`src/rtl/out_port_arbiter.sv`:
```
// Round-robin sharing of the registered output port between NUM_REQ producers.
// Each granted word is held on out_data for HOLD_CYCLES cycles.
module out_port_arbiter #(
  parameter int NUM_REQ     = 2,
  parameter int DATA_W      = 8,
  parameter int HOLD_CYCLES = 4,
  localparam int SRC_W = (NUM_REQ > 1) ? $clog2(NUM_REQ) : 1,
  localparam int CNT_W = (HOLD_CYCLES > 1) ? $clog2(HOLD_CYCLES) : 1
) (
  input  logic                      clk,
  input  logic                      rst,
  input  logic                      en,
  input  logic [NUM_REQ-1:0]        req_valid,
  input  logic [NUM_REQ*DATA_W-1:0] req_data,
  output logic [NUM_REQ-1:0]        req_ready,
  output logic [DATA_W-1:0]         out_data,
  output logic                      out_valid,
  output logic [SRC_W-1:0]          out_src,
  output logic                      busy
);

  typedef enum logic {
    IDLE,
    HOLD
  } state_t;

  localparam logic [SRC_W:0]     NUM_REQ_W  = (SRC_W+1)'(NUM_REQ);
  localparam logic [SRC_W-1:0]   LAST_REQ   = SRC_W'(NUM_REQ-1);
  localparam logic [CNT_W-1:0]   HOLD_LAST  = CNT_W'(HOLD_CYCLES-1);
  localparam logic [NUM_REQ-1:0] ONE_HOT0   = NUM_REQ'(1);

  state_t                  state;
  logic [CNT_W-1:0]        hold_cnt;
  logic [SRC_W-1:0]        last_grant;

  logic                    arb_cycle;
  logic                    grant_found;
  logic [SRC_W-1:0]        grant_idx;
  logic [DATA_W-1:0]       grant_data;
  logic [2*NUM_REQ-1:0]    rot;
  logic [SRC_W:0]          pos;
  logic                    xfer;

  assign arb_cycle = (state == IDLE) || (hold_cnt == '0);

  // Rotate a doubled request vector so bit 0 is the slot after last_grant.
  always_comb begin
    grant_found = 1'b0;
    grant_idx   = '0;
    pos         = '0;
    rot = {req_valid, req_valid} >> ({1'b0, last_grant} + 1'b1);
    for (int k = 0; k < NUM_REQ; k++) begin
      if (!grant_found && rot[k]) begin
        grant_found = 1'b1;
        pos = {1'b0, last_grant} + (SRC_W+1)'(k + 1);
        if (pos >= NUM_REQ_W) begin
          pos = pos - NUM_REQ_W;
        end
        grant_idx = pos[SRC_W-1:0];
      end
    end
  end

  always_comb begin
    grant_data = '0;
    for (int i = 0; i < NUM_REQ; i++) begin
      if (grant_idx == SRC_W'(i)) begin
        grant_data = req_data[i*DATA_W +: DATA_W];
      end
    end
  end

  always_comb begin
    req_ready = '0;
    if (!rst && en && arb_cycle && grant_found) begin
      req_ready = ONE_HOT0 << grant_idx;
    end
  end

  assign xfer = |(req_valid & req_ready);

  always_ff @(posedge clk) begin
    if (rst) begin
      state      <= IDLE;
      hold_cnt   <= '0;
      last_grant <= LAST_REQ;
      out_data   <= '0;
      out_valid  <= 1'b0;
      out_src    <= '0;
      busy       <= 1'b0;
    end else if (arb_cycle) begin
      if (xfer) begin
        state      <= HOLD;
        hold_cnt   <= HOLD_LAST;
        last_grant <= grant_idx;
        out_data   <= grant_data;
        out_valid  <= 1'b1;
        out_src    <= grant_idx;
        busy       <= 1'b1;
      end else begin
        state      <= IDLE;
        hold_cnt   <= '0;
        out_valid  <= 1'b0;
        busy       <= 1'b0;
      end
    end else begin
      hold_cnt <= hold_cnt - 1'b1;
    end
  end

endmodule

```
`config.mk`:
```
export PLATFORM = asap7
export DESIGN_NAME = out_port_arbiter
export DESIGN_NICKNAME = d
export VERILOG_FILES = /design/src/rtl/out_port_arbiter.sv
export SDC_FILE = /design/constraint.sdc
export NUM_CORES = 1
export LEC_CHECK = 0
export ABC_AREA = 1
export BUFFER_PORTS_ARGS = -buffer_cell BUFx3_ASAP7_75t_R
export CORE_AREA = 1 1 6.7 6.9
export CORNER = TC
export CTS_BUF_LIST = BUFx4_ASAP7_75t_R BUFx8_ASAP7_75t_R
export DETAILED_ROUTE_END_ITERATION = 10
export DIE_AREA = 0 0 7.7 7.9
export SLEW_MARGIN = 20
export SYNTH_ARGS = -nofsm -noshare
export SYNTH_HDL_FRONTEND = slang
export SYNTH_SLANG_ARGS = --single-unit
```
`constraint.sdc`:
```
# times in ps, capacitances in fF
create_clock -name clk -period 330 [get_ports clk]
set_clock_uncertainty 15 [all_clocks]
set_input_delay 66 -clock clk [delete_from_list [all_inputs] [get_ports clk]]
set_output_delay 66 -clock clk [all_outputs]
set_load 2 [all_outputs]
```
==> implementation parameters, run 1 <==
Parameter                              Value

CTS
  Number of buffers added to fix hold violations after cts    0
  Post-cts repair resize count    0
  Cell at the root of the clock tree    BUFx4
  Post CTS Setup Buffer Count    0
  Clock transition at path regs    17 ps
  Maximum clock path buffer count    2
  Cts bufs inserted    3
  H-tree depth    1
  Source-to-sink clock delay at the later pin of the worst-skew pair    48 ps
  CTS tree    built
  TritonCTS sink count    13

Job
  Max-cap viol count    0

Detailed routing
  Iteration-0 DRC count of the detailed router    17
  Routed length on M3    85 um
  M2 routed wirelength after detailed routing    88 um
  Pre-Repair DR Iteration Count    2
  Routed Antenna Nets    0
  Vias per cell    4.783
  Amount of wire on M4 after detailed routing    17 um
  Total vias in the final route    861
  Detailed-route DRC error count    0
  Total Wirelength    207 um
  Average wire per standard cell    1.150 um

STA
  Transition time at the pin with the least slew margin    95.13 ps
  Setup repair after global routing missed its margin    no
  Setup-violating endpoint count in the final report    0
  Number of failing hold endpoints at the final stage    0
  Final Cycle Share    87.88%
  Time the final worst path needs with I/O delays and setup    290.0 ps
  Peak Freq    3448 MHz
  Final slew viol count    0
  Normalized max-slew margin    70.27%
  Final-layout setup total negative slack    0 ps

Worst setup path
  Cell repeated most along the worst path    BUFx3
  Count of cells along the worst register-to-register path    5
  Worst setup path class    reg -> out
  Crit path max-delay cell type    DFFHQNx1
  Category of the worst setup path capture point    output pin
  Critical Path Source Type    register
  Critical path required time    249 ps
  Number of gates on the worst path with buffers counted    4
  Crit path max fanout    11
  Critical-path cell list    OAI21x1, BUFx3, AND2x4, BUFx3
  Cell family with most CP delay    flip-flops
  Number of buffer and inverter instances along the worst setup path    2
  Data arrival time of the worst path    209 ps
  Slowest stage delay, CP    58 ps

Layout
  Total number of nets in the final design    160
  Ratio of cells with drive above 1 in the final layout    40.58%
  Share of the core filled with cells in the final layout    50.57%
  Fillers    189
  Layout Area Growth over Synthesis    33.22%
  Diodes inserted    0

Synth
  Top cells by area, synth    DFFHQNx1 31%, OAI21x1 19%, INVx1 9.0%, AOI21x1 8.6%, NOR2x1 7.9%
  Synth warn    1
  Net count after synthesis    123
  Proportion of synthesized chip area in sequential cells    31.06%
  Area leader, netlist    DFFHQNx1
  Synthesis-stage register bit count    13
  Number of distinct library cell variants in the gate-level netlist after synthesis    17
  Netlist Area Pre-Place    12.20 sq um
  Syn_area_per_cell    0.1196 sq um
  Count of mapped cells out of synthesis    102
  Top-area cell type share of the netlist area    31.06%

Status
  Result of the run    finished, final reports clean

GRT
  Maximum number of pins on one net before global-route repair    13
  Via count of the first global-routing pass    893
  GR Overflow Total    0
  Global-route wire length before repair    365 um
  Overall track demand over capacity in global routing    4.788%

Worst hold path
  Min-Delay Path Class    in -> reg
  Min-Delay Path Depth    2

Pwr
  Max IR drop VDD    3.213 mV
  Leakage power of the design    14.46 nW
  Power per cell area    7191 nW/um^2

Die
  Area enclosed by the die boundary    60.83 sq um
  Number of top-level pins    34
  Area of the core region    32.15 sq um
  Width of the die    7.700 um
  Cell Rows    21
  Starting density of the core    37.96%
  Die Span Y    7.900 um

Placement
  Post-detailed-placement half-perimeter wirelength    181.7 um
  Buffers on Ports    33
  Gpl congestion    0.4772
-- cell type report --
type / count / area, sq um / share of cell area, %
Clock buffer: 4 / 0.4082 / 2.511
Inverter: 26 / 1.239 / 7.623
Sequential cell: 13 / 3.791 / 23.32
Timing Repair Buffer: 37 / 3.237 / 19.91
Tap cell: 42 / 1.225 / 7.534
Multi-Input combinational cell: 58 / 6.357 / 39.10
-- Yosys cell counts --
cell type	count
AND2x2	8
AND2x4	1
AND3x1	2
AOI21x1	9
BUFx12f	2
BUFx2	2
BUFx6f	1
DFFHQNx1	13
INVx1	25
INVx8	1
NAND2x1	1
NAND2x2	1
NAND3x1	1
NOR2x1	11
NOR3x2	1
OA21x2	3
OAI21x1	20
-- worst paths after layout --
kind                                          startpoint                        to  slack (ps)
worst min-delay path                                 rst  out_data[5]$_SDFFE_PP0P_          30
worst max-delay path             last_grant$_SDFFE_PP1P_              req_ready[0]          40
worst min register to register  out_data[1]$_SDFFE_PP0P_  out_data[1]$_SDFFE_PP0P_          49
worst max register to register    hold_cnt[0]$_SDFF_PP0_  out_data[2]$_SDFFE_PP0P_         121
-- per-stage QoR --
step	hold slack [ps]	area (sq um)	power, W	worst slack (ps)	std cells
after CTS	30.01	16.26	0.0001179	37.40	180
after global placement	48.48	15.85	0.00008235	48.57	176
after detailed placement	49.44	15.85	0.00008253	46.89	176
after floorplan	53.43	12.20	0.00007355	70.15	102
final	29.96	16.26	0.0001169	39.98	180
after global routing	30.95	16.26	0.0001203	31.01	180
-- kinds of logic (layout without fill, tap and decap cells) --
group | Yosys count | count (layout) | synth area share, %
compound gates | 32 | 32 | 30.23
buf+inv | 31 | 67 | 16.85
flops | 13 | 13 | 31.06
simple gates | 26 | 26 | 21.86
-- cells in the final DEF (no fill, tap or decap) --
cell type   n
AND2x4      1
NOR3x2      1
NAND2x2     1
AND3x1      2
AND2x2      8
OAI21x1    20
DFFHQNx1   13
NAND3x1     1
NOR2x1     11
INVx8       1
BUFx3      37
INVx1      25
AOI21x1     9
BUFx4       4
NAND2x1     1
OA21x2      3
-- registers in the layout (all words and copies together) (netlist names) --
signal and flops:
out_src 1, last_grant 1, out_data 8, state 1, hold_cnt 2
-- layer usage --
| layer | share of wire [%] | vias up | GRT usage, % |
|---|---|---|---|
| M6 | 0 | 0 | 0 |
| M3 | 41 | 43 | 8.258 |
| M2 | 43 | 420 | 10.27 |
| M4 | 8.2 | 17 | 1.982 |
| M1 | - | 381 | - |
| M7 | 0 | - | 0 |
| M5 | 7.2 | 0 | 3.249 |
-- where the power goes --
group | internal (W) | switching, W | leakage (nW)
logic | 0.0000142 | 0.0000157 | 11.1
clock network | 0.0000217 | 0.0000147 | 0.477
registers | 0.0000497 | 0.000000920 | 2.89
total | 0.0000856 | 0.0000313 | 14.5
(Power assumes the default switching activity.)
==> run 2, diff against run 1 <==
--- a/config.mk
+++ b/config.mk
@@ -7,6 +7,7 @@
 export LEC_CHECK = 0
 export ABC_AREA = 1
 export BUFFER_PORTS_ARGS = -buffer_cell BUFx3_ASAP7_75t_R
+export CAP_MARGIN = 20
 export CORE_AREA = 1 1 6.7 6.9
 export CORNER = TC
 export CTS_BUF_LIST = BUFx4_ASAP7_75t_R BUFx8_ASAP7_75t_R
==> constraint.sdc (replaced) <==
# times in ps, capacitances in fF
create_clock -name clk -period 330 [get_ports clk]
set_clock_uncertainty 15 [all_clocks]
set_input_delay 66 -clock clk [delete_from_list [all_inputs] [get_ports clk]]
set_output_delay 66 -clock clk [all_outputs]
set_load 10 [all_outputs]
==> implementation parameters, run 2 (synthesis gave the netlist of run 1 again) <==
Parameter                              Value

Status
  Result of the run    finished, final reports clean

STA
  Time the final worst path needs with I/O delays and setup    300.1 ps
  Setup-violating endpoint count in the final report    0
  Number of failing hold endpoints at the final stage    0
  Final Cycle Share    90.93%
  Peak Freq    3333 MHz
  Normalized max-slew margin    69.31%
  Setup repair after global routing missed its margin    no
  Final-layout setup total negative slack    0 ps
  Transition time at the pin with the least slew margin    98.20 ps
  Final worst slack    29.95 ps
  Final slew viol count    0

CTS
  Post-cts repair resize count    0
  Source-to-sink clock delay at the later pin of the worst-skew pair    48 ps
  CTS tree    built
  H-tree depth    1
  Post CTS Setup Buffer Count    0
  Clock transition at path regs    17 ps
  Maximum clock path buffer count    2
  Number of buffers added to fix hold violations after cts    0
  Cell at the root of the clock tree    BUFx4
  TritonCTS sink count    13
  Cts bufs inserted    3

Layout
  Diodes inserted    0
  Regs by FF count    out_data (8), hold_cnt (2)
  Largest register by flop count    out_data
  Fillers    180
  Number of flip-flops under the largest register name    8
  Layout Area Growth over Synthesis    33.94%
  Total number of nets in the final design    161
  Top library cells by usage in the layout, fill and taps aside    38 x BUFx3, 25 x INVx1, 20 x OAI21x1, 13 x DFFHQNx1, 11 x NOR2x1
  Ratio of cells with drive above 1 in the final layout    41.01%
  Most common library cell in the layout ignoring fill and taps    BUFx3

Worst setup path
  Crit path max-delay cell type    DFFHQNx1
  Register-to-register setup slack    123 ps
  Worst r2r src    hold_cnt[0]$_SDFF_PP0_
  Slowest stage delay, CP    61 ps
  Category of the worst setup path capture point    output pin
  Start point of the critical path    hold_cnt[0]$_SDFF_PP0_
  Data arrival time of the worst path    219 ps
  Count of cells along the worst register-to-register path    5
  End of the critical path    req_ready[1]
  Critical path required time    249 ps
  Critical Path Source Type    register
  Critical-path cell list    AOI21x1, NOR3x2, NAND2x1, INVx1, BUFx3
  Worst reg2reg path endpoint    out_data[5]$_SDFFE_PP0P_
  Worst setup path class    reg -> out
  Crit path max fanout    3

Worst hold path
  Min-Delay Path Class    in -> reg

Detailed routing
  Total Wirelength    218 um
  Total vias in the final route    873
  Detailed-route DRC error count    0
  Iteration-0 DRC count of the detailed router    7
  Pre-Repair DR Iteration Count    2
  Average wire per standard cell    1.204 um
  Routed Antenna Nets    0
  Vias per cell    4.823

Placement
  Post-detailed-placement half-perimeter wirelength    185 um
  Buffers on Ports    33
  Worst-case setup slack after placement    50.43 ps
  Gpl congestion    0.4743

Pwr
  Max IR drop VDD    3.707 mV
  Leakage power of the design    14.57 nW
  Power per cell area    7595 nW/um^2
  Design Power    0.0001241 W

GRT
  Maximum number of pins on one net before global-route repair    13
  Global-route wire length before repair    374 um
  Overall track demand over capacity in global routing    4.954%
  GR Overflow Total    0
  Via count of the first global-routing pass    915

Die
  Starting density of the core    37.96%
  Area of the core region    32.15 sq um
  Die Span Y    7.900 um
  Area enclosed by the die boundary    60.83 sq um
  Cell Rows    21
  Number of top-level pins    34
  Width of the die    7.700 um

Job
  Max-cap viol count    0
-- run 2: metrics by stage --
step / hold slack [ps] / util [%] / instance area (sq um) / std cells
after CTS: 26.68 / 50.84 / 16.34 / 181
after global placement: 48.17 / 49.57 / 15.94 / 177
after detailed placement: 49.25 / 49.57 / 15.94 / 177
final: 27.91 / 50.84 / 16.34 / 181
after floorplan: 53.43 / - / 12.20 / 102
after global routing: 27.32 / 50.84 / 16.34 / 181
-- run 2: layer usage --
layer	GRT usage, %	wire length (um)	up-vias
M4	2.666	28	16
M1	-	-	383
M5	3.827	20	0
M2	9.442	78	418
M6	0	0	0
M3	8.737	91	56
M7	0	0	-
-- run 2: report_power, final --
part	leakage (nW)	internal, W	switching [W]	total [W]
Combinational	11.2	0.0000145	0.0000223	0.0000369
Clock	0.477	0.0000217	0.0000150	0.0000367
Sequential	2.89	0.0000497	0.000000930	0.0000506
Total	14.6	0.0000859	0.0000383	0.000124
-- run 2: cell type report --
type / instances / area [sq um] / share of cell area (%)
Timing Repair Buffer: 38 / 3.324 / 20.34
Sequential cell: 13 / 3.791 / 23.19
Clock buffer: 4 / 0.4082 / 2.498
Multi-Input combinational cell: 58 / 6.357 / 38.89
Tap cell: 42 / 1.225 / 7.493
Inverter: 26 / 1.239 / 7.583
-- run 2: worst min path at each step --
stage	startpoint	to	slack, ps	cells past startpoint
after global placement	out_data[1]$_SDFFE_PP0P_	out_data[1]$_SDFFE_PP0P_	48	3
after CTS	rst	last_grant$_SDFFE_PP1P_	27	3
after detailed placement	out_data[1]$_SDFFE_PP0P_	out_data[1]$_SDFFE_PP0P_	49	3
after global routing	rst	last_grant$_SDFFE_PP1P_	27	3
final	rst	last_grant$_SDFFE_PP1P_	28	3
after floorplan	last_grant$_SDFFE_PP1P_	last_grant$_SDFFE_PP1P_	53	3
-- run 2: worst max-delay path, delay by kind of cell, from the launching register on --
kind | cells | cell delay (ps)
compound gates | 1 | 28
buf+inv | 2 | 40
flops | 1 | 61
simple gates | 2 | 41
==> run 3, diff against run 2 <==
--- a/config.mk
+++ b/config.mk
@@ -6,13 +6,15 @@
 export NUM_CORES = 1
 export LEC_CHECK = 0
 export ABC_AREA = 1
-export BUFFER_PORTS_ARGS = -buffer_cell BUFx3_ASAP7_75t_R
+export BUFFER_PORTS_ARGS = -buffer_cell BUFx2_ASAP7_75t_R
 export CAP_MARGIN = 20
 export CORE_AREA = 1 1 6.7 6.9
 export CORNER = TC
 export CTS_BUF_LIST = BUFx4_ASAP7_75t_R BUFx8_ASAP7_75t_R
 export DETAILED_ROUTE_END_ITERATION = 10
 export DIE_AREA = 0 0 7.7 7.9
+export SKIP_CTS_REPAIR_TIMING = 1
+export SKIP_LAST_GASP = 1
 export SLEW_MARGIN = 20
 export SYNTH_ARGS = -nofsm -noshare
 export SYNTH_HDL_FRONTEND = slang
==> implementation parameters, run 3 (synthesis gave the netlist of run 1 again) <==
Parameter                              Value

Worst setup path
  Data arrival time of the worst path    225 ps
  Slowest stage delay, CP    61 ps
  Crit path max fanout    3
  Crit path max-delay cell type    DFFHQNx1
  Worst reg2reg path endpoint    out_data[4]$_SDFFE_PP0P_
  Cell family with most CP delay    flip-flops
  Register-to-register setup slack    123 ps
  Critical Path Source Type    register
  Worst setup path class    reg -> out
  Critical-path cell list    AOI21x1, NOR3x2, NAND2x1, INVx1, BUFx2
  Category of the worst setup path capture point    output pin
  Count of cells along the worst register-to-register path    5
  Number of buffer and inverter instances along the worst setup path    2
  Worst r2r src    last_grant$_SDFFE_PP1P_
  Critical path required time    249 ps

Layout
  Number of flip-flops under the largest register name    8
  Top library cells by usage in the layout, fill and taps aside    33 x BUFx2, 25 x INVx1, 20 x OAI21x1, 13 x DFFHQNx1, 11 x NOR2x1
  Number of standard cells in the layout, taps in and fillers out    180
  Most common library cell in the layout ignoring fill and taps    BUFx2
  Diodes inserted    0
  Layout Area Growth over Synthesis    29.28%
  Cell area after layout    15.78 sq um
  Total number of nets in the final design    160
  Regs by FF count    out_data (8), hold_cnt (2)
  Ratio of cells with drive above 1 in the final layout    40.58%
  Largest register by flop count    out_data

STA
  Number of failing hold endpoints at the final stage    0
  Peak Freq    3264 MHz
  Setup-violating endpoint count in the final report    0
  Time the final worst path needs with I/O delays and setup    306.4 ps
  Setup repair after global routing missed its margin    no
  Final Cycle Share    92.85%
  Smallest hold slack    32.80 ps
  Normalized max-slew margin    69.96%
  Final slew viol count    0
  Transition time at the pin with the least slew margin    96.13 ps
  Final-layout setup total negative slack    0 ps

GRT
  Global-route wire length before repair    356 um
  Maximum number of pins on one net before global-route repair    17
  Via count of the first global-routing pass    871
  GR Overflow Total    0
  Overall track demand over capacity in global routing    4.727%

Detailed routing
  Total vias in the final route    857
  Detailed-route DRC error count    0
  Iteration-0 DRC count of the detailed router    29
  Total Wirelength    209 um
  Average wire per standard cell    1.161 um
  Vias per cell    4.761
  Pre-Repair DR Iteration Count    2
  Routed Antenna Nets    0

CTS
  TritonCTS sink count    13
  Cts bufs inserted    3
  Source-to-sink clock delay at the later pin of the worst-skew pair    48 ps
  Clock transition at path regs    17 ps
  Cell at the root of the clock tree    BUFx4
  H-tree depth    1
  CTS tree    built
  Maximum clock path buffer count    2

Worst hold path
  Worst Hold Path EP    last_grant$_SDFFE_PP1P_
  Launch instance of the worst min-delay path    rst
  Min-Delay Path Depth    3
  Min-Delay Path Class    in -> reg

Pwr
  Leakage power of the design    13.02 nW
  Power per cell area    7688 nW/um^2
  Design Power    0.0001213 W
  Max IR drop VDD    4.065 mV

Die
  Number of top-level pins    34
  Die Span Y    7.900 um
  Cell Rows    21
  Starting density of the core    37.96%
  Area enclosed by the die boundary    60.83 sq um
  Width of the die    7.700 um
  Area of the core region    32.15 sq um

Placement
  Placed standard-cell area    15.37 sq um
  Buffers on Ports    33
  Placed instance count    176
  Post-detailed-placement half-perimeter wirelength    177.4 um
  Gpl congestion    0.4766

Job
  Max-cap viol count    0

Status
  Result of the run    finished, final reports clean
[run 3: cell types whose count changed in the layout (fill, tap and decap cells not counted), sizes merged]
cell,change
BUF,-1
[run 3: layout make-up]
cell class | instances | area (sq um)
timing repair buffer | 37 | 2.756
sequential | 13 | 3.791
inverter | 26 | 1.239
clock buffer | 4 | 0.4082
tap | 42 | 1.225
multi-input combinational | 58 | 6.357
fill | 188 | 16.37
[run 3: metal layers]
layer | up-vias | global-route usage, % | wire length [um]
M6 | 0 | 0 | 0
M7 | - | 0 | 0
M3 | 47 | 8.258 | 88
M2 | 412 | 9.096 | 79
M5 | 0 | 3.755 | 18
M4 | 17 | 2.461 | 22
M1 | 381 | - | -
[run 3: worst min-delay path, cell delays in order]
cell and delay [ps]:
BUFx2 22, INVx8 10, NAND3x1 10
[run 3: how the worst max path moves through the flow]
stage | cells after the start | slack [ps] | end | startpoint
2_1_floorplan | 6 | 43 | req_ready[1] | req_valid[0]
3_3_place_gp | 7 | 48 | req_ready[1] | rst
3_5_place_dp | 7 | 45 | req_ready[1] | rst
4_1_cts | 5 | 21 | req_ready[1] | hold_cnt[0]$_SDFF_PP0_
5_1_grt | 5 | 16 | req_ready[1] | hold_cnt[0]$_SDFF_PP0_
6_report | 5 | 24 | req_ready[1] | hold_cnt[0]$_SDFF_PP0_
[run 3: report_power, final]
part	switching [W]	total [W]	internal, W
clock	0.0000149	0.0000365	0.0000217
combinational	0.0000221	0.0000341	0.0000120
sequential	0.000000926	0.0000506	0.0000497
[run 3: through the flow]
| stage | worst slack, ps | util [%] |
|---|---|---|
| finish | 23.60 | 49.07 |
| global route | 15.55 | 49.07 |
| floorplan | 43.33 | - |
| global placement | 47.51 | 47.80 |
| detailed placement | 45.37 | 47.80 |
| CTS | 21.31 | 49.07 |
